[config.mk]
export PLATFORM = asap7
export DESIGN_NAME = rom_port_arbiter
export DESIGN_NICKNAME = d
export VERILOG_FILES = /design/src/rtl/rom_port_pkg.sv /design/src/rtl/rom_rr_arbiter.sv /design/src/rtl/rom_port_arbiter.sv
export SDC_FILE = /design/constraint.sdc
export NUM_CORES = 1
export LEC_CHECK = 0
export BUFFER_PORTS_ARGS = -buffer_cell BUFx2_ASAP7_75t_R
export CORE_MARGIN = 1
export CORE_UTILIZATION = 57
export CORNER = TC
export CTS_CLUSTER_SIZE = 20
export DETAILED_ROUTE_END_ITERATION = 10
export GPL_TIMING_DRIVEN = 1
export PLACE_DENSITY = 0.82
export SLEW_MARGIN = 20
export SYNTH_ARGS = -nofsm -noshare
export SYNTH_HDL_FRONTEND = slang
export SYNTH_SLANG_ARGS = --single-unit
[constraint.sdc]
# times in ps, capacitances in fF
create_clock -name clk -period 550 [get_ports clk]
set_clock_uncertainty 20 [all_clocks]
set_input_delay 27.5 -clock clk [delete_from_list [all_inputs] [get_ports clk]]
set_output_delay 27.5 -clock clk [all_outputs]
set_load 2 [all_outputs]
[src/rtl/rom_port_pkg.sv]
// Shared types and default ROM geometry for the boot-ROM port arbiter.
package rom_port_pkg;

  typedef enum logic [1:0] {
    IDLE  = 2'd0,
    ISSUE = 2'd1,
    DRAIN = 2'd2
  } rpa_state_e;

  typedef enum logic {
    REQ_IF = 1'b0,
    REQ_LD = 1'b1
  } req_id_e;

  localparam logic [31:0] ROM_BASE_DEF  = 32'hBFC0_0000;
  localparam int unsigned ROM_BYTES_DEF = 4096;

endpackage

[src/rtl/rom_rr_arbiter.sv]
// Two-way round-robin grant for the IF and LD requesters; remembers the last winner.
module rom_rr_arbiter
  import rom_port_pkg::*;
(
  input  logic clk_i,
  input  logic rst_ni,
  input  logic req_if_i,
  input  logic req_ld_i,
  output logic gnt_if_o,
  output logic gnt_ld_o
);

  req_id_e last_q, last_d;

  // On a tie the requester that did not win last time is granted.
  assign gnt_if_o = req_if_i & (~req_ld_i | (last_q == REQ_LD));
  assign gnt_ld_o = req_ld_i & (~req_if_i | (last_q == REQ_IF));

  always_comb begin
    last_d = last_q;
    if (gnt_if_o)      last_d = REQ_IF;
    else if (gnt_ld_o) last_d = REQ_LD;
  end

  always_ff @(posedge clk_i or negedge rst_ni) begin
    if (!rst_ni) last_q <= REQ_LD;
    else         last_q <= last_d;
  end

endmodule

[src/rtl/rom_port_arbiter.sv]
// Shares the byte-wide boot ROM read port between instruction fetch and data load;
// each grant reads four consecutive bytes and returns one big-endian 32-bit word.
module rom_port_arbiter
  import rom_port_pkg::*;
#(
  parameter int unsigned          A_WIDTH   = 32,
  parameter int unsigned          D_WIDTH   = 8,
  parameter logic [A_WIDTH-1:0]   ROM_BASE  = A_WIDTH'(ROM_BASE_DEF),
  parameter int unsigned          ROM_BYTES = ROM_BYTES_DEF
) (
  input  logic                 clk,
  input  logic                 rst_n,
  input  logic                 if_req_valid,
  output logic                 if_req_ready,
  input  logic [A_WIDTH-1:0]   if_addr,
  output logic                 if_rsp_valid,
  output logic [4*D_WIDTH-1:0] if_rdata,
  output logic                 if_err,
  input  logic                 ld_req_valid,
  output logic                 ld_req_ready,
  input  logic [A_WIDTH-1:0]   ld_addr,
  output logic                 ld_rsp_valid,
  output logic [4*D_WIDTH-1:0] ld_rdata,
  output logic                 ld_err,
  output logic                 mem_en,
  output logic [A_WIDTH-1:0]   mem_addr,
  input  logic [D_WIDTH-1:0]   mem_rdata
);

  localparam int unsigned W_WIDTH = 4 * D_WIDTH;

  rpa_state_e           state_q, state_d;
  logic [1:0]           beat_q, beat_d;
  req_id_e              id_q, id_d;
  logic [A_WIDTH-1:0]   addr_q, addr_d;
  logic [A_WIDTH-1:0]   mem_addr_q, mem_addr_d;
  logic                 mem_en_q, mem_en_d;
  logic                 prev_ok_q, prev_ok_d;
  logic [W_WIDTH-1:0]   word_q, word_d;
  logic                 err_q, err_d;
  logic                 if_rsp_valid_q, if_rsp_valid_d, ld_rsp_valid_q, ld_rsp_valid_d;
  logic [W_WIDTH-1:0]   if_rdata_q, if_rdata_d, ld_rdata_q, ld_rdata_d;
  logic                 if_err_q, if_err_d, ld_err_q, ld_err_d;

  logic                 idle, gnt_if, gnt_ld, hs;
  logic [A_WIDTH-1:0]   req_addr, issue_addr;
  logic [1:0]           beat_inc, cap_idx;
  logic                 cap_en;
  logic [D_WIDTH-1:0]   cap_byte;
  logic [W_WIDTH-1:0]   word_cap;
  logic                 err_cap;

  function automatic logic in_rom(input logic [A_WIDTH-1:0] a);
    logic [A_WIDTH-1:0] off;
    off = a - ROM_BASE;
    return off < A_WIDTH'(ROM_BYTES);
  endfunction

  assign idle = (state_q == IDLE);

  // Requests are only visible to the arbiter while idle and out of reset.
  rom_rr_arbiter u_arb (
    .clk_i    (clk),
    .rst_ni   (rst_n),
    .req_if_i (if_req_valid & idle & rst_n),
    .req_ld_i (ld_req_valid & idle & rst_n),
    .gnt_if_o (gnt_if),
    .gnt_ld_o (gnt_ld)
  );

  assign hs         = gnt_if | gnt_ld;
  assign req_addr   = gnt_ld ? ld_addr : if_addr;
  assign beat_inc   = beat_q + 2'd1;
  assign issue_addr = addr_q + A_WIDTH'(beat_inc);

  // The byte arriving now belongs to the beat issued in the previous cycle.
  assign cap_en   = ((state_q == ISSUE) && (beat_q != 2'd0)) || (state_q == DRAIN);
  assign cap_idx  = (state_q == DRAIN) ? 2'd3 : (beat_q - 2'd1);
  assign cap_byte = prev_ok_q ? mem_rdata : '0;
  assign err_cap  = err_q | (cap_en & ~prev_ok_q);

  always_comb begin
    word_cap = word_q;
    case (cap_idx)
      2'd0:    word_cap[W_WIDTH-1             -: D_WIDTH] = cap_byte;
      2'd1:    word_cap[W_WIDTH-1-D_WIDTH     -: D_WIDTH] = cap_byte;
      2'd2:    word_cap[W_WIDTH-1-2*D_WIDTH   -: D_WIDTH] = cap_byte;
      default: word_cap[D_WIDTH-1             -: D_WIDTH] = cap_byte;
    endcase
  end

  always_comb begin
    state_d        = state_q;
    beat_d         = beat_q;
    id_d           = id_q;
    addr_d         = addr_q;
    mem_addr_d     = mem_addr_q;
    mem_en_d       = mem_en_q;
    prev_ok_d      = mem_en_q;
    word_d         = word_q;
    err_d          = err_q;
    if_rsp_valid_d = 1'b0;
    ld_rsp_valid_d = 1'b0;
    if_rdata_d     = if_rdata_q;
    ld_rdata_d     = ld_rdata_q;
    if_err_d       = if_err_q;
    ld_err_d       = ld_err_q;
    case (state_q)
      IDLE: begin
        if (hs) begin
          state_d    = ISSUE;
          beat_d     = 2'd0;
          id_d       = gnt_ld ? REQ_LD : REQ_IF;
          addr_d     = req_addr;
          mem_addr_d = req_addr;
          mem_en_d   = in_rom(req_addr);
          word_d     = '0;
          err_d      = 1'b0;
        end
      end
      ISSUE: begin
        if (cap_en) begin
          word_d = word_cap;
          err_d  = err_cap;
        end
        if (beat_q == 2'd3) begin
          state_d  = DRAIN;
          mem_en_d = 1'b0;
        end else begin
          beat_d     = beat_inc;
          mem_addr_d = issue_addr;
          mem_en_d   = in_rom(issue_addr);
        end
      end
      DRAIN: begin
        state_d = IDLE;
        word_d  = word_cap;
        err_d   = err_cap;
        if (id_q == REQ_LD) begin
          ld_rsp_valid_d = 1'b1;
          ld_rdata_d     = word_cap;
          ld_err_d       = err_cap;
        end else begin
          if_rsp_valid_d = 1'b1;
          if_rdata_d     = word_cap;
          if_err_d       = err_cap;
        end
      end
      default: state_d = IDLE;
    endcase
  end

  always_ff @(posedge clk or negedge rst_n) begin
    if (!rst_n) begin
      state_q        <= IDLE;
      beat_q         <= 2'd0;
      id_q           <= REQ_IF;
      addr_q         <= '0;
      mem_addr_q     <= '0;
      mem_en_q       <= 1'b0;
      prev_ok_q      <= 1'b0;
      word_q         <= '0;
      err_q          <= 1'b0;
      if_rsp_valid_q <= 1'b0;
      ld_rsp_valid_q <= 1'b0;
      if_rdata_q     <= '0;
      ld_rdata_q     <= '0;
      if_err_q       <= 1'b0;
      ld_err_q       <= 1'b0;
    end else begin
      state_q        <= state_d;
      beat_q         <= beat_d;
      id_q           <= id_d;
      addr_q         <= addr_d;
      mem_addr_q     <= mem_addr_d;
      mem_en_q       <= mem_en_d;
      prev_ok_q      <= prev_ok_d;
      word_q         <= word_d;
      err_q          <= err_d;
      if_rsp_valid_q <= if_rsp_valid_d;
      ld_rsp_valid_q <= ld_rsp_valid_d;
      if_rdata_q     <= if_rdata_d;
      ld_rdata_q     <= ld_rdata_d;
      if_err_q       <= if_err_d;
      ld_err_q       <= ld_err_d;
    end
  end

  assign if_req_ready = gnt_if;
  assign ld_req_ready = gnt_ld;
  assign if_rsp_valid = if_rsp_valid_q;
  assign ld_rsp_valid = ld_rsp_valid_q;
  assign if_rdata     = if_rdata_q;
  assign ld_rdata     = ld_rdata_q;
  assign if_err       = if_err_q;
  assign ld_err       = ld_err_q;
  assign mem_en       = mem_en_q;
  assign mem_addr     = mem_addr_q;

endmodule

[asap7_excerpts/config.mk]
# Some lines of asap7/config.mk
# A value set with ?= is a default, which the design's own settings replace.
export DONT_USE_CELLS          = *x1p*_ASAP7* *xp*_ASAP7*
export DONT_USE_CELLS          += SDF* ICG*
export PLACE_DENSITY ?= 0.60
export MIN_ROUTING_LAYER       ?= M2
export MIN_CLK_ROUTING_LAYER   ?= M4
export MAX_ROUTING_LAYER       ?= M7
[asap7_excerpts/tech.lef]
# Some lines of asap7/lef/asap7_tech_1x_201209.lef
LAYER M1
  TYPE ROUTING ;
  DIRECTION VERTICAL ;
  PITCH 0.036 ;
  WIDTH 0.018 ;
END M1
LAYER M2
  TYPE ROUTING ;
  DIRECTION HORIZONTAL ;
  WIDTH 0.018 ;
  PITCH 0.045 0.036 ;
END M2
LAYER M3
  TYPE ROUTING ;
  DIRECTION VERTICAL ;
  PITCH 0.036 ;
  WIDTH 0.018 ;
END M3
LAYER M4
  TYPE ROUTING ;
  DIRECTION HORIZONTAL ;
  PITCH 0.048 ;
  WIDTH 0.024 ;
END M4
LAYER M5
  TYPE ROUTING ;
  DIRECTION VERTICAL ;
  PITCH 0.048 ;
  WIDTH 0.024 ;
END M5
LAYER M6
  TYPE ROUTING ;
  DIRECTION HORIZONTAL ;
  PITCH 0.064 ;
  WIDTH 0.032 ;
END M6
LAYER M7
  TYPE ROUTING ;
  DIRECTION VERTICAL ;
  PITCH 0.064 ;
  WIDTH 0.032 ;
  TYPE ROUTING ;
  DIRECTION VERTICAL ;
END M7
# Some lines of asap7/lef/asap7sc7p5t_28_R_1x_220121a.lef
SITE asap7sc7p5t
  CLASS CORE ;
  SIZE 0.054 BY 0.270 ;
END asap7sc7p5t
[asap7_excerpts/setRC.tcl]
# Some lines of asap7/setRC.tcl
# kohm/um and fF/um, for estimates until the routed wires are extracted.
set_layer_rc -layer M2 -resistance 4.62311E-02 -capacitance 1.84542E-01
set_layer_rc -layer M3 -resistance 3.63251E-02 -capacitance 1.53955E-01
set_layer_rc -layer M4 -resistance 2.03083E-02 -capacitance 1.89434E-01
set_layer_rc -layer M5 -resistance 1.93005E-02 -capacitance 1.71593E-01
set_layer_rc -layer M6 -resistance 1.18619E-02 -capacitance 1.76146E-01
set_layer_rc -layer M7 -resistance 1.25311E-02 -capacitance 1.47030E-01
set_wire_rc -signal -resistance 3.23151E-02 -capacitance 1.73323E-01
set_wire_rc -clock -resistance 5.13971E-02 -capacitance 1.44549E-01
[asap7_excerpts/cells.lib]
/* Excerpt of the cell library that the flow read, with its values unchanged. Cells: for some kinds
   of gate, the type with the most instances after synthesis (run 1). Some cells of the worst setup
   path after synthesis (run 1) are included. Some of that path's arcs have their delay table, with
   only the index points near the path's slews and loads. Of an arc's conditions, only those that
   set its delay on the path are kept. All files have the units and conditions of the first.
   Everything else is left out. */
/* asap7/lib/NLDM/asap7sc7p5t_INVBUF_RVT_TT_nldm_220122.lib.gz */
library (asap7sc7p5t_INVBUF_RVT_TT_nldm_211120) {
  delay_model : table_lookup;
  capacitive_load_unit (1,ff);
  leakage_power_unit : "1pW";
  time_unit : "1ps";
  voltage_unit : "1V";
  nom_temperature : 25;
  nom_voltage : 0.7;
  operating_conditions (PVT_0P7V_25C) {
    process : 1;
    temperature : 25;
    voltage : 0.7;
  }
  lu_table_template (delay_template_7x7_x1) {
    variable_1 : input_net_transition;
    variable_2 : total_output_net_capacitance;
  }
  cell (BUFx2_ASAP7_75t_R) {
    area : 0.0729;
    pin (Y) {
      direction : output;
      function : "A";
      max_capacitance : 92.16;
      timing () {
        related_pin : "A";
        timing_sense : positive_unate;
        timing_type : combinational;
        cell_rise (delay_template_7x7_x1) {
          index_1 ("10, 20");
          index_2 ("2.88, 5.76");
          values ( \
            "22.2233, 28.3809", \
            "25.515, 31.5351" \
          );
        }
      }
    }
    pin (A) {
      direction : input;
      capacitance : 0.534279;
      rise_capacitance : 0.534279;
      fall_capacitance : 0.53423;
    }
  }
  cell (INVx1_ASAP7_75t_R) {
    area : 0.04374;
    leakage_power () {
      value : 51.1588;
    }
    pin (Y) {
      direction : output;
      function : "!A";
      max_capacitance : 46.08;
      timing () {
        related_pin : "A";
        timing_sense : negative_unate;
        timing_type : combinational;
        cell_fall (delay_template_7x7_x1) {
          index_1 ("40, 80");
          index_2 ("2.88, 5.76, 11.52");
          values ( \
            "24.5832, 35.049, 53.655", \
            "33.1966, 47.1425, 68.0362" \
          );
        }
      }
    }
    pin (A) {
      direction : input;
      capacitance : 0.619928;
      rise_capacitance : 0.619928;
      fall_capacitance : 0.619647;
    }
  }
}
/* asap7/lib/NLDM/asap7sc7p5t_OA_RVT_TT_nldm_211120.lib.gz */
library (asap7sc7p5t_OA_RVT_TT_nldm_211120) {
  cell (OA21x2_ASAP7_75t_R) {
    area : 0.10206;
    leakage_power () {
      value : 177.822;
    }
    pin (Y) {
      direction : output;
      function : "(A1 * B) + (A2 * B)";
      max_capacitance : 92.16;
    }
    pin (A1) {
      direction : input;
      capacitance : 0.554684;
      rise_capacitance : 0.547145;
      fall_capacitance : 0.554684;
    }
    pin (A2) {
      direction : input;
      capacitance : 0.584891;
      rise_capacitance : 0.583924;
      fall_capacitance : 0.584891;
    }
    pin (B) {
      direction : input;
      capacitance : 0.572654;
      rise_capacitance : 0.572654;
      fall_capacitance : 0.565111;
    }
  }
}
/* asap7/lib/NLDM/asap7sc7p5t_SEQ_RVT_TT_nldm_220123.lib */
library (asap7sc7p5t_SEQ_RVT_TT_nldm_220123) {
  cell (DFFASRHQNx1_ASAP7_75t_R) {
    area : 0.37908;
    leakage_power () {
      value : 288.555;
    }
    pin (QN) {
      direction : output;
      function : "IQN";
      max_capacitance : 46.08;
    }
    pin (CLK) {
      direction : input;
      capacitance : 0.462899;
      rise_capacitance : 0.462899;
      fall_capacitance : 0.461096;
    }
    pin (D) {
      direction : input;
      capacitance : 0.561679;
      rise_capacitance : 0.561679;
      fall_capacitance : 0.558755;
    }
    pin (RESETN) {
      direction : input;
      capacitance : 0.73979;
      rise_capacitance : 0.73979;
      fall_capacitance : 0.737324;
    }
    pin (SETN) {
      direction : input;
      capacitance : 1.07945;
      rise_capacitance : 1.07724;
      fall_capacitance : 1.07945;
    }
    ff (IQN,IQNN) {
      clear : "!SETN";
      clocked_on : "CLK";
      next_state : "!D";
      preset : "!RESETN";
    }
  }
}
/* asap7/lib/NLDM/asap7sc7p5t_SIMPLE_RVT_TT_nldm_211120.lib.gz */
library (asap7sc7p5t_SIMPLE_RVT_TT_nldm_211120) {
  lu_table_template (delay_template_7x7_x1) {
    variable_1 : input_net_transition;
    variable_2 : total_output_net_capacitance;
  }
  cell (FAx1_ASAP7_75t_R) {
    area : 0.20412;
    pin (CON) {
      direction : output;
      function : "(!A * !B) + (!A * !CI) + (!B * !CI)";
      max_capacitance : 46.08;
      timing () {
        related_pin : "B";
        timing_sense : negative_unate;
        timing_type : combinational;
        when : "(!A * CI)";
        cell_rise (delay_template_7x7_x1) {
          index_1 ("10, 20");
          index_2 ("1.44, 2.88, 5.76");
          values ( \
            "27.8644, 39.2851, 61.7625", \
            "31.0582, 42.4856, 65.0766" \
          );
        }
      }
    }
    pin (SN) {
      direction : output;
      function : "(A * B * !CI) + (A * !B * CI) + (!A * B * CI) + (!A * !B * !CI)";
      max_capacitance : 46.08;
    }
    pin (A) {
      direction : input;
      capacitance : 1.82696;
      rise_capacitance : 1.82329;
      fall_capacitance : 1.82696;
    }
    pin (B) {
      direction : input;
      capacitance : 1.99671;
      rise_capacitance : 1.99586;
      fall_capacitance : 1.99671;
    }
    pin (CI) {
      direction : input;
      capacitance : 1.49446;
      rise_capacitance : 1.4923;
      fall_capacitance : 1.49446;
    }
  }
  cell (NAND2x1_ASAP7_75t_R) {
    area : 0.08748;
    leakage_power () {
      value : 91.2355;
    }
    pin (Y) {
      direction : output;
      function : "(!A) + (!B)";
      max_capacitance : 46.08;
    }
    pin (A) {
      direction : input;
      capacitance : 0.990183;
      rise_capacitance : 0.990183;
      fall_capacitance : 0.953971;
    }
    pin (B) {
      direction : input;
      capacitance : 0.990331;
      rise_capacitance : 0.988843;
      fall_capacitance : 0.990331;
    }
  }
  cell (OR5x1_ASAP7_75t_R) {
    area : 0.11664;
    pin (Y) {
      direction : output;
      function : "(A) + (B) + (C) + (D) + (E)";
      max_capacitance : 46.08;
      timing () {
        related_pin : "E";
        timing_sense : positive_unate;
        timing_type : combinational;
        cell_fall (delay_template_7x7_x1) {
          index_1 ("5, 10, 20");
          index_2 ("0.72, 1.44");
          values ( \
            "45.4282, 49.9858", \
            "46.5301, 51.051", \
            "48.4148, 52.9409" \
          );
        }
      }
    }
    pin (A) {
      direction : input;
      capacitance : 0.516661;
      rise_capacitance : 0.516661;
      fall_capacitance : 0.515297;
    }
    pin (B) {
      direction : input;
      capacitance : 0.469667;
      rise_capacitance : 0.458156;
      fall_capacitance : 0.469667;
    }
    pin (C) {
      direction : input;
      capacitance : 0.468006;
      rise_capacitance : 0.456165;
      fall_capacitance : 0.468006;
    }
    pin (D) {
      direction : input;
      capacitance : 0.468636;
      rise_capacitance : 0.457041;
      fall_capacitance : 0.468636;
    }
    pin (E) {
      direction : input;
      capacitance : 0.505944;
      rise_capacitance : 0.493509;
      fall_capacitance : 0.505944;
    }
  }
  cell (XNOR2x2_ASAP7_75t_R) {
    area : 0.16038;
    pin (Y) {
      direction : output;
      function : "(A * B) + (!A * !B)";
      max_capacitance : 92.16;
      timing () {
        related_pin : "A";
        timing_sense : negative_unate;
        timing_type : combinational;
        when : "!B";
        cell_fall (delay_template_7x7_x1) {
          index_1 ("20, 40");
          index_2 ("1.44, 2.88, 5.76");
          values ( \
            "38.5392, 42.1549, 48.0828", \
            "43.2003, 46.8208, 52.7563" \
          );
        }
      }
    }
    pin (A) {
      direction : input;
      capacitance : 0.972655;
      rise_capacitance : 0.968393;
      fall_capacitance : 0.972655;
    }
    pin (B) {
      direction : input;
      capacitance : 0.940348;
      rise_capacitance : 0.940348;
      fall_capacitance : 0.83577;
    }
  }
}
# ---- Yosys cells after proc, flatten, opt, wreduce, memory -nomap -nowiden
# Index checks and enable logic that the tools add are counted.
# W data, S select, Z words.
dict set report totals {
  ram_bits 0
  latch_bits 0
  mem_bits_ro 0
  output_inout_bits 103
  memories 0
  elab_cells 96
  ff_bits 173
  in_bits 76
}
dict set report op_classes {
  reduce_logical 16
  div_mod_pow 0
  n_eq_ne 9
  n_addsub 5
  order_cmp 2
  bitwise_logic 16
  shifts 0
  muxes 32
  n_mul 0
}
# cell n
set op_table {}
lappend op_table {{$mux W32} 5}
lappend op_table {{$pmux W32 S3} 1}
lappend op_table {{$lt A32 B13 Y1 const B} 2}
lappend op_table {{$pmux W32 S2} 1}
lappend op_table {{$sub A32 B32 Y32 const B} 2}
lappend op_table {{$mux W8} 5}
lappend op_table {{$add A32 B2 Y32} 1}
lappend op_table {{$mux W1} 11}
lappend op_table {{$mux W2} 5}
lappend op_table {{$reduce_and A2 Y1} 5}
lappend op_table {{$pmux W2 S2} 2}
lappend op_table {{$and A1 B1 Y1} 7}
lappend op_table {{$eq A2 B2 Y1 const B} 3}
lappend op_table {{$reduce_and A3 Y1} 2}
lappend op_table {{$reduce_bool A2 Y1} 3}
lappend op_table {{$not A1 Y1} 5}
lappend op_table {{$eq A2 B1 Y1 const B} 2}
lappend op_table {{$logic_not A2 Y1} 2}
lappend op_table {{$ne A2 B1 Y1 const B} 2}
lappend op_table {{$ne A2 B2 Y1 const B} 2}
lappend op_table {{$or A1 B1 Y1} 4}
lappend op_table {{$pmux W1 S3} 1}
lappend op_table {{$reduce_bool A3 Y1} 1}
lappend op_table {{$reduce_or A3 Y1} 1}
lappend op_table {{other kinds (5)} 5}

# ---- Longest topological paths before layout
# Gate-level depths: netlist (run 1).
dict set report logic_depth {
  depth_word 11
  ltp_mapped 12
}

# ---- Modules after synthesis
# From an unflattened synthesis (run 1), not the netlist that was laid out.
dict set report hier_totals {
  hier_cells 871
  hier_area_um2 126.030
}
# mod instances area_each_um2 cells_each
set by_module_without_submodules {}
lappend by_module_without_submodules {rom_port_arbiter 1 125.067 863}
lappend by_module_without_submodules {rom_rr_arbiter 1 0.962 8}

# ---- Worst setup path after synthesis (run 1)
# OpenSTA, ideal clock, no wires.
dict set report synth_path {
  path_type {reg-to-reg}
  from {register beat_q[0]}
  to {register mem_addr_q[30], in the netlist mem_addr[30]}
  path_slack_ps 82.3
  stages_incl_launch_ff 12
  period_less_slack_ps 467.7
  t_arrival_ps 439.3
  path_cell_list {DFFASRHQNx1 > BUFx2 > XNOR2x2 > FAx1 > INVx1 > OR5x1 > BUFx3 > OR5x1 > OR4x1 > XNOR2x1 > OA211x2 > AO21x2}
}
dict set report synth_via {
  elab_chain_len 4
}
# element line
set synth_rtl {}
lappend synth_rtl {{start: declaration} rom_port_arbiter.sv:33} ;# logic [1:0] beat_q, beat_d;
lappend synth_rtl {{start signal: assignment} rom_port_arbiter.sv:172} ;# beat_q <= beat_d;
lappend synth_rtl {{$add A2 B1 Y2} rom_port_arbiter.sv:73} ;# assign beat_inc = beat_q + 2'd1;
lappend synth_rtl {{$add A32 B2 Y32} rom_port_arbiter.sv:74} ;# assign issue_addr = addr_q + A_WIDTH'(beat_inc);
lappend synth_rtl {{$mux W32} rom_port_arbiter.sv:126} ;# if (beat_q == 2'd3) begin
lappend synth_rtl {{$pmux W32 S2} rom_port_arbiter.sv:108} ;# case (state_q)
lappend synth_rtl {{end signal: assignment} rom_port_arbiter.sv:175} ;# mem_addr_q <= mem_addr_d;
lappend synth_rtl {{end: declaration} rom_port_arbiter.sv:36} ;# logic [A_WIDTH-1:0] mem_addr_q, mem_addr_d;
# Several ways; a longest one is shown, not always the timed one. The select of a mux whose other input is x is not followed.
# A chain may end at the register's enable or synchronous reset.

# ---- Worst setup path after layout (run 1)
# Ends and elaborated chain as after synthesis.

# ---- The excerpt's cells in the synthesized netlist (run 1)
# lib_cell n total_area_um2
set synth_cell_usage {}
lappend synth_cell_usage {DFFASRHQNx1 165 62.548}
lappend synth_cell_usage {NAND2x1 121 10.585}
lappend synth_cell_usage {INVx1 119 5.205}
lappend synth_cell_usage {OA21x2 85 8.675}
lappend synth_cell_usage {BUFx2 52 3.791}
lappend synth_cell_usage {XNOR2x2 10 1.604}
lappend synth_cell_usage {OR5x1 9 1.050}
lappend synth_cell_usage {FAx1 1 0.204}
lappend synth_cell_usage {{other types (26)} 324 33.651}
lappend synth_cell_usage {total 886 127.313}

# ---- Slew, load and delay along the worst setup path after synthesis (run 1)
# OpenSTA, ideal clock, no wires.
dict set report synth_path_start {
  path_type {reg-to-reg}
  launch_clock_arrival_ps 0.0
}
# lib_cell arc edges in_slew_ps load_cap_fF arc_delay_ps out_arrival_ps
set synth_path_arcs {}
lappend synth_path_arcs {DFFASRHQNx1 {CLK to QN} {rise to rise} 0.0 0.53 48.2 48.2}
lappend synth_path_arcs {BUFx2 {A to Y} {rise to rise} 17.2 5.72 30.6 78.8}
lappend synth_path_arcs {XNOR2x2 {A to Y} {rise to fall} 28.8 3.10 44.7 123.5}
lappend synth_path_arcs {FAx1 {B to CON} {fall to rise} 17.6 2.14 35.9 159.3}
lappend synth_path_arcs {INVx1 {A to Y} {rise to fall} 59.0 3.54 31.5 190.8}
lappend synth_path_arcs {OR5x1 {D to Y} {fall to fall} 36.3 0.63 50.2 241.0}
lappend synth_path_arcs {BUFx3 {A to Y} {fall to fall} 15.8 5.30 25.9 266.8}
lappend synth_path_arcs {OR5x1 {E to Y} {fall to fall} 16.5 1.14 50.4 317.2}
lappend synth_path_arcs {OR4x1 {D to Y} {fall to fall} 19.7 1.52 43.9 361.1}
lappend synth_path_arcs {XNOR2x1 {B to Y} {fall to fall} 20.2 0.52 22.1 383.2}
lappend synth_path_arcs {OA211x2 {A2 to Y} {fall to fall} 11.5 0.57 31.0 414.1}
lappend synth_path_arcs {AO21x2 {B to Y} {fall to fall} 12.6 0.56 25.2 439.3}
dict set report synth_capture {
  t_arrival_ps 439.3
  required_time_ps 521.6
  path_slack_ps 82.3
}

==> run metrics, run 1 <==
CTS clk-pin slew, worst paths 19 ps; CP max stage cell DFFASRHQNx1; GRT Total Usage 12.7%; Fmax 1950 MHz; synthesized area 127 um2; crit-path cells INVx1 > OR2x2 > FAx1 > INVx1 > OR5x1 > OR5x1 > OR4x1 > XNOR2x1 > OA211x2 > AO21x2; initial DRC count 277; Cell Pwr Density 11,300 nW/um2; first-pass GRT wire length 4710 um; Routed Antenna Nets 0; cell count after synthesis 886; total gr overflow 0; status finished, violations left; Int Pwr 1.12 mW; DR pass1 iterations 4; crit share post-route 93.1%; failing checks negative hold slack; Clock power frac 16.1%; Period minus WS final 512 ps; diode count 0; CP startpoint kind flop; #FFs+latches synth 165; Seq/Total Area, Yosys 49.1%; Via density 6.82; post-detail-place hpwl 2040 um; Final Hold Fails 3; RSZ-0062 raised after global routing false; WS Path Type reg -> reg; share of layout cells above drive strength 1 41.8%; Die Y 16.9 um; Post-synth top cells DFFASRHQNx1, NAND2x1, INVx1, OA21x2, AO21x1; Rel. slew slack 26.5%; Finished Layout Cells 1,489; Nets 1,443; Crit path arrival time 572 ps; # IOs 179; Post-synth ARST share 100%; later-pin clock latency in the skew report 88 ps; Starting Density 57.5%; Area Growth Syn to Fin 29.9%; Cell variety after synth 34; Data required, critical path 610 ps; combinational fraction of design power 50.5%; # resized after CTS 0; Leak Pwr 116 nW; Hold Slack -1.02 ps; number of post-CTS setup repair buffers 0; GP Congestion 0.603; switching power 749 uW; Post-synth top flop DFFASRHQNx1; FP Rows 55; Routed WL 2990 um; full die area 287 um2; Yosys top cell area share 49.1%; largest cells by area after synthesis DFFASRHQNx1, NAND2x1, OA21x2; Slew @ Worst Pin 235 ps; worst-case vdd ir drop 4480 uV; endpoint class of the critical path flop; Core Area 221 um2; largest net degree at the start of global routing 74; WP buf/inv 2; syn_area_per_cell 0.144 um2; switching portion of total power 40.0%; Post-Route Setup TNS 0 ps; clk buf depth 2; pins over their slew limit 0; die span in x 16.9 um; setup violators final 0; CP Max Fanout 9; Sequential Power Share 33.4%; PortBufs 178; Yosys Warn Count 1; total CTS buffers 17; residual DRC count 0; Area after DPL 148 um2; placed cell count 1,294; vias in the first global route 9,496; CTS Sinks 165; most common cell in the synthesized netlist DFFASRHQNx1; CTS tree built; CP startpoint beat_q[0]; min-delay worst type in -> async; critical path's top delay family simple AND/OR/NAND/NOR gates; Largest stage delay, worst path 86 ps; H-tree depth 4; area leader, netlist DFFASRHQNx1; WL per Instance 2.01 um; Total Power 1.87 mW; vias post-DR 10,200; Root Driver BUFx4; Design Area, Final 165 um2; worst flop-to-flop path startpoint beat_q[0]; Max-cap violations 0
-- routing by layer --
layer	global-route usage [%]	vias up	share of wire [%]	wire [um]
M1	-	3726	-	-
M2	27.6	5511	31	932
M3	27.4	780	53	1580
M4	3.78	145	12	354
M5	3.59	0	4.0	121
M6	0	0	0	0
M7	0	-	0	0
-- repair_timing --
item | 4_1_cts | 5_1_grt
hold buffers | 156 | 7
setup endpoints to repair | 0 | 0
hold endpoints to repair | 133 | 7
-- placed cells by master (no fill, tap or decap), types with 14 or more instances in the layout --
master         n
BUFx2        340
DFFASRHQNx1  165
TIEHIx1      165
NAND2x1      121
INVx1        117
OA21x2        85
AO21x1        59
AND2x2        38
AOI21x1       33
AND3x1        32
OA211x2       25
OAI22x1       25
OR3x1         22
OR2x2         17
NOR2x1        17
BUFx10        17
OR4x1         14
-- flip-flops by register name, summed over array words and instances (netlist names) --
signal / count
addr_q: 32
beat_q: 2
err_q: 1
id_q: 1
if_err: 1
if_rdata: 32
if_rsp_valid: 1
ld_err: 1
ld_rdata: 32
ld_rsp_valid: 1
mem_addr: 32
mem_en: 1
prev_ok_q: 1
state_q: 2
u_arb.last_q: 1
word_q: 24
-- kinds of logic after synthesis --
logic type,share of synthesized area [%]
buf+inv,7.18
compound gates,20.4
other cells,0.0344
simple gates,20.2
xor+xnor,2.91
fa+ha+maj,0.160
flops,49.1
-- through the flow --
stage | setup WS, ps | utilization (%)
after global placement | 57.2 | 66.7
final | 38.2 | 74.7
after global routing | 25.6 | 74.7
after floorplan | 82.3 | -
after detailed placement | 49.3 | 66.7
after CTS | 43.7 | 74.5
-- area by class of cell --
| cell class | count | area [um2] |
|---|---|---|
| Sequential cell | 165 | 62.5 |
| Fill cell | 1103 | 55.9 |
| Multi-Input combinational cell | 547 | 55.6 |
| Timing Repair Buffer | 350 | 25.7 |
| Tie cell | 165 | 7.22 |
| Inverter | 120 | 5.29 |
| Clock buffer | 18 | 3.57 |
| Tap cell | 110 | 3.21 |
| Clock inverter | 14 | 2.25 |
-- power groups by stage --
stage               Combinational (mW)  Clock [mW]  Sequential, mW
floorplan                        0.742           0           0.600
CTS                              0.940       0.301           0.625
global placement                 0.883           0           0.630
detailed placement               0.893           0           0.632
finish                           0.946       0.301           0.626
global route                     0.988       0.312           0.633
-- worst reg2reg max path: stages, from the launching register on --
cell and delay, ps:
DFFASRHQNx1 86, INVx1 30, OR2x2 31, FAx1 34, INVx1 37, OR5x1 79, OR5x1 59, OR4x1 46
XNOR2x1 24, OA211x2 32, AO21x2 27
-- worst paths after layout --
check	depth (start not counted)	to	slack, ps
min in group clk	5	addr_q[10]	2
max in group asynchronous	4	u_arb.last_q	412
min	4	mem_addr[8]	-1
max reg2reg	10	mem_addr[30]	38
max	10	mem_addr[30]	38
min reg2reg	1	prev_ok_q	29
Power figures use the tool's default switching activity.
==> run 2, diff against run 1 <==
--- a/config.mk
+++ b/config.mk
@@ -12,7 +12,7 @@
 export CTS_CLUSTER_SIZE = 20
 export DETAILED_ROUTE_END_ITERATION = 10
 export GPL_TIMING_DRIVEN = 1
-export PLACE_DENSITY = 0.82
+export PLACE_DENSITY_LB_ADDON = 0.05
 export SLEW_MARGIN = 20
 export SYNTH_ARGS = -nofsm -noshare
 export SYNTH_HDL_FRONTEND = slang
==> run 2 against run 1 <==
Net effect:
- the run still ends with negative hold slack unresolved
- die area did not move
- utilization increased by 0.16 points
- final cell count is 0.34% higher
- cell area grew 0.21%
- count of clock-buffer cells in the layout increased by 2
- maximum frequency fell by 0.11%
- setup slack worse by 0.55 ps
- register-to-register slack is essentially flat
- via count is 0.29% lower
- sequential power about the same
- routed wire length down 1.5%
- sequential share of layout area down 0.080 points
==> run metrics, run 2 (synthesized netlist as in run 1, its figures left out) <==
Core Area 221 um2 (unchanged); total CTS buffers 17 (unchanged); Reg2Reg Depth 10 (unchanged); Sequential Power Share 33.2% (-0.2 points); Routed WL 2950 um (-1.5%); total gr overflow 0 (unchanged); failing checks negative hold slack; Largest stage delay, worst path 85 ps (about the same); critical path's top delay family simple AND/OR/NAND/NOR gates; WP buf/inv 2 (unchanged); Slew @ Worst Pin 224 ps (-11.0 ps); switching power 746 uW (-0.46%); vias post-DR 10,100 (-0.29%); Cell Pwr Density 11,300 nW/um2 (+0.20%); diode count 0 (unchanged); setup violators final 0 (unchanged); CTS clk-pin slew, worst paths 20 ps (about the same); Area after DPL 148 um2 (about the same); FILL cells 1,173 (+6.3%); CP startpoint kind flop; Routed Antenna Nets 0 (unchanged); DR pass1 iterations 4 (unchanged); # IOs 179 (unchanged); Total Power 1.88 mW (+0.42%); Fmax 1950 MHz (-0.11%); post-detail-place hpwl 2010 um (-1.4%); final worst setup slack 37.6 ps (-0.546 ps); commonest non-fill, non-tap cell in the layout BUFx2; Finished Layout Cells 1,494 (+0.34%); crit-path cells INVx1 > OR2x2 > FAx1 > INVx1 > OR5x1 > OR5x1 > OR4x1 > XNOR2x1 > OA211x2 > AO21x2; CTS tree built; pins over their slew limit 0 (unchanged); RSZ-0062 raised after global routing false; Root Driver BUFx4; first-pass GRT wire length 4610 um (-2.1%); largest net degree at the start of global routing 71 (-4.1%); share of layout cells above drive strength 1 42.0% (+0.21 points); initial DRC count 222 (-20%); Crit. path cell count 10 (unchanged); Die Y 16.9 um (unchanged); Int Pwr 1.14 mW (+1.0%); worst-case vdd ir drop 3410 uV (-24%); WS Path Type reg -> reg; Design Area, Final 166 um2 (+0.21%); status finished, violations left; final design utilization 74.9% (+0.16 points); FP Rows 55 (unchanged); H-tree depth 4 (unchanged); Data required, critical path 606 ps (-4 ps); Hold Slack -1.50 ps (-0.477 ps); later-pin clock latency in the skew report 86 ps (-2 ps); Starting Density 57.5% (unchanged); DP Worst Slack 47.0 ps (-2.29 ps); die span in x 16.9 um (unchanged); Rel. slew slack 29.9% (+3.4 points); CP Max Fanout 9 (unchanged); PortBufs 178 (unchanged); clk buf depth 2 (unchanged); placed cell count 1,295 (+0.077%); Max-cap violations 0 (unchanged); Nets 1,448 (+0.35%); endpoint class of the critical path flop; CP max stage cell DFFASRHQNx1; Leak Pwr 117 nW (+0.67%); full die area 287 um2 (unchanged); Crit path arrival time 568 ps (-3 ps); min-delay worst type in -> async; Via density 6.78 (-0.62%); WL per Instance 1.97 um (-1.9%); GP Congestion 0.557 (-7.8%); Area Growth Syn to Fin 30.2%; Period minus WS final 512 ps (+0.546 ps); most frequent cells in the layout BUFx2, DFFASRHQNx1, TIEHIx1; Clock power frac 16.5% (+0.4 points); crit share post-route 93.2% (+0.099 points); GRT Total Usage 12.5% (-0.21 points); CTS Sinks 165 (unchanged); Final Hold Fails 3 (unchanged); vias in the first global route 9,295 (-2.1%); combinational fraction of design power 50.3% (-0.2 points); switching portion of total power 39.6% (-0.35 points); Post-Route Setup TNS 0 ps (unchanged); residual DRC count 0 (unchanged)
==> run 2: cell types whose count changed in the layout (fill, tap and decap cells not counted), sizes merged <==
cell,change
CKINVDC,-1
INV,-1
BUF,+7
==> run 2: repair_timing <==
action,in CTS,in global routing
gates resized for setup,0,0
hold buffers,162,5
setup buffers,0,0
endpoints found under the hold margin,136,6
==> run 2: path summary, 6_finish.rpt <==
kind / start / end / slack, ps
setup / recovery: beat_q[0] / mem_addr[30] / 38
hold / removal: rst_n / if_rdata[30] / -1
setup reg to reg: beat_q[0] / mem_addr[30] / 38
hold reg to reg: mem_en / prev_ok_q / 34
max in group asynchronous: rst_n / u_arb.last_q / 392
min in group clk: ld_addr[11] / addr_q[11] / 3
==> run 2: area by class of cell <==
class	instances	area, um2	share of cell area, %
Clock buffer	20	3.85	2.32
Clock inverter	12	1.94	1.17
Inverter	120	5.29	3.19
Multi-Input combinational cell	547	55.6	33.5
Sequential cell	165	62.5	37.7
Tap cell	110	3.21	1.93
Tie cell	165	7.22	4.35
Timing Repair Buffer	355	26.1	15.8
==> run 2: tightest hold or removal path: stages <==
cell and delay (ps):
BUFx2 13, BUFx2 16, BUFx5 23, BUFx2 67
==> run 2: power groups by stage <==
stage / combinational [mW] / sequential [mW] / clock, mW
detailed placement: 0.893 / 0.632 / 0
global route: 0.988 / 0.633 / 0.321
global placement: 0.886 / 0.630 / 0
CTS: 0.944 / 0.624 / 0.311
floorplan: 0.742 / 0.600 / 0
finish: 0.946 / 0.625 / 0.310
==> run 2: layer usage <==
layer | share of wire, % | global-route usage (%) | vias up | wire length [um]
M1 | - | - | 3736 | -
M2 | 32 | 26.4 | 5535 | 932
M3 | 54 | 28.0 | 735 | 1600
M4 | 11 | 3.68 | 127 | 314
M5 | 3.4 | 2.98 | 0 | 101
M6 | 0 | 0 | 0 | 0
M7 | 0 | 0 | - | 0
==> run 3, diff against run 2 <==
--- a/config.mk
+++ b/config.mk
@@ -5,9 +5,10 @@
 export SDC_FILE = /design/constraint.sdc
 export NUM_CORES = 1
 export LEC_CHECK = 0
+export ABC_AREA = 1
 export BUFFER_PORTS_ARGS = -buffer_cell BUFx2_ASAP7_75t_R
 export CORE_MARGIN = 1
-export CORE_UTILIZATION = 57
+export CORE_UTILIZATION = 58
 export CORNER = TC
 export CTS_CLUSTER_SIZE = 20
 export DETAILED_ROUTE_END_ITERATION = 10
==> run 3 against run 2 <==
Net effect:
- the run now ends clean
- setup slack worse by 4.7 ps
- synthesized cell count is 23% higher
- highest routed layer unchanged
- clock power hardly changed
- critical path type unchanged
==> run metrics, run 3 <==
crit-path cells INVx1 > AND2x2 > NOR2x1 > FAx1 > INVx1 > NOR2x1 > NAND2x1 > NOR3x1 > AND3x1 > XOR2x2 > NOR2x1 > NAND2x1 > NOR2x1 > NAND3x1 > AOI21x1; area leader, netlist DFFASRHQNx1; CP startpoint kind flop; H-tree depth 4 (unchanged); FP Rows 58 (+5.5%); Final Hold Fails 0 (-3); Rel. slew slack 40.0% (+10 points); Period minus WS final 517 ps (+4.65 ps); DR pass1 iterations 4 (unchanged); status complete, no violations; WP buf/inv 2 (unchanged); WL per Instance 1.93 um (-1.9%); RSZ-0062 raised after global routing false; commonest non-fill, non-tap cell in the layout BUFx2; clk buf depth 2 (unchanged); residual DRC count 0 (unchanged); WS Path Type reg -> reg; Routed Antenna Nets 0 (unchanged); min-delay worst type in -> reg; PortBufs 178 (unchanged); Seq/Total Area, Yosys 45.3% (-3.9 points); first-pass GRT wire length 5260 um (+14%); Reg2Reg Depth 15 (+5); Post-synth top flop DFFASRHQNx1; final design utilization 73.7% (-1.2 points); largest cells by area after synthesis DFFASRHQNx1, AO21x1, NOR2x1; Yosys top cell area share 45.3% (-3.9 points); Total Power 2.18 mW (+16%); initial DRC count 187 (-16%); cell count after synthesis 1,093 (+23%); Fmax 1930 MHz (-0.90%); Root Driver BUFx4; share of layout cells above drive strength 1 28.8% (-13 points); vias in the first global route 10,700 (+15%); Largest stage delay, worst path 80 ps (-6 ps); setup violators final 0 (unchanged); CTS tree built; largest net degree at the start of global routing 67 (-5.6%); reg-to-reg slack, setup 33 ps (-5 ps); Yosys Warn Count 1 (unchanged); CTS clk-pin slew, worst paths 21 ps (about the same); Hold Slack 2.45 ps (+3.95 ps); CP max stage cell DFFASRHQNx1; Area Growth Syn to Fin 25.6%; Core Area 247 um2 (+12%); CP startpoint beat_q[0]; worst flop-to-flop path endpoint mem_en; most frequent cells in the layout BUFx2, AO21x1, NOR2x1; CP Max Fanout 6 (-3); most common cell in the synthesized netlist AO21x1; endpoint class of the critical path flop; Routed WL 3260 um (+11%); syn_area_per_cell 0.133 um2 (-7.7%); full die area 317 um2 (+10%); total gr overflow 0 (unchanged); vias post-DR 11,200 (+11%); Die Y 17.8 um (+5.1%); Leak Pwr 120 nW (+2.8%); Nets 1,636 (+13%); worst-case vdd ir drop 4620 uV (+35%); crit share post-route 94.0% (+0.85 points); synthesized area 145 um2 (+14%); Post-synth ARST share 100% (unchanged); later-pin clock latency in the skew report 87 ps (about the same); Crit. path cell count 15 (+5); Starting Density 58.7% (+1.2 points); Via density 6.65 (-1.9%); GRT Total Usage 12.6% (+0.079 points); Max-cap violations 0 (unchanged); # IOs 179 (unchanged); Data required, critical path 594 ps (-12 ps); hold path start ld_req_valid; Cell Pwr Density 12,000 nW/um2 (+5.7%); CTS Sinks 173 (+4.8%); post-detail-place hpwl 2280 um (+14%); GP Congestion 0.578 (+3.8%); Slew @ Worst Pin 192 ps (-32.1 ps); Post-Route Setup TNS 0 ps (unchanged); pins over their slew limit 0 (unchanged); CP Capture Point mem_en; Post-synth top cells AO21x1, NOR2x1, DFFASRHQNx1, INVx1, OAI21x1; CP most frequent cell NOR2x1; #FFs+latches synth 173 (+4.8%); worst flop-to-flop path startpoint beat_q[0]; Cell variety after synth 35 (+2.9%); diode count 0 (unchanged); Crit path arrival time 561 ps (-7 ps); total CTS buffers 17 (unchanged); critical path's top delay family simple AND/OR/NAND/NOR gates; die span in x 17.8 um (+5.1%)
## run 3: what timing repair did
action,in CTS,in global routing
hold endpoints to repair,132,0
setup buffers,0,0
resized for setup,0,0
hold buffers,143,0
## run 3: worst min path at each step
stage	slack, ps	to	depth (start not counted)
2_1_floorplan	-19	u_arb.last_q	0
3_3_place_gp	22	if_rdata[30]	1
3_5_place_dp	22	ld_rdata[29]	1
4_1_cts	0.5	addr_q[26]	7
5_1_grt	0.2	addr_q[12]	6
6_report	2	addr_q[12]	6
## run 3: area by class of cell
type                       instances  area, um2
multi-input combinational        686       66.6
sequential                       173       65.6
fill                            1330       64.9
timing repair buffer             333       24.7
inverter                         175       7.80
tie                              173       7.57
clock buffer                      18       3.44
tap                              116       3.38
clock inverter                    14       2.99
## run 3: cell families (layout without fill, tap and decap cells)
family          count (synthesis)  in the layout  share of synthesized area (%)
buf+inv                       233            540                           8.74
xor+xnor                       15             15                           1.66
fa+ha+maj                       1              1                          0.141
simple gates                  354            354                           22.7
flops                         173            173                           45.3
other cells                     1            173                         0.0302
compound gates                316            316                           21.5
## run 3: metrics by stage
| step | instances | instance area (um2) | setup slack, ps |
|---|---|---|---|
| after floorplan | 1265 | 152 | 79.6 |
| after global placement | 1513 | 165 | 54.9 |
| after detailed placement | 1513 | 165 | 42.8 |
| after CTS | 1688 | 182 | 36.2 |
| after global routing | 1688 | 182 | 13.6 |
| final | 1688 | 182 | 33.0 |
## run 3: per-layer routing
layer  vias up  wire length (um)  track usage (%)
M1        4251                 -                -
M2        6070              1060             27.6
M3         797              1740             27.9
M4         108               372             3.09
M5           0                89             2.83
M6           0                 0                0
M7           -                 0                0
## run 3: worst register-to-register path, delay by kind of cell, from the launching register on
family	cells	stage delay, ps
DFF	1	80
and+or+nand+nor	10	239
adders and majority gates	1	53
xor gates and xnor gates	1	30
AOI/OAI and AO/OA	1	12
buffers and inverters	2	63
## run 3: where the power goes
part           leakage [nW]  internal (mW)  switching, mW  total (mW)
clock network          7.02          0.146          0.163       0.309
logic                  85.5          0.506          0.706        1.21
registers              27.8          0.560          0.103       0.663
total                   120           1.21          0.972        2.18
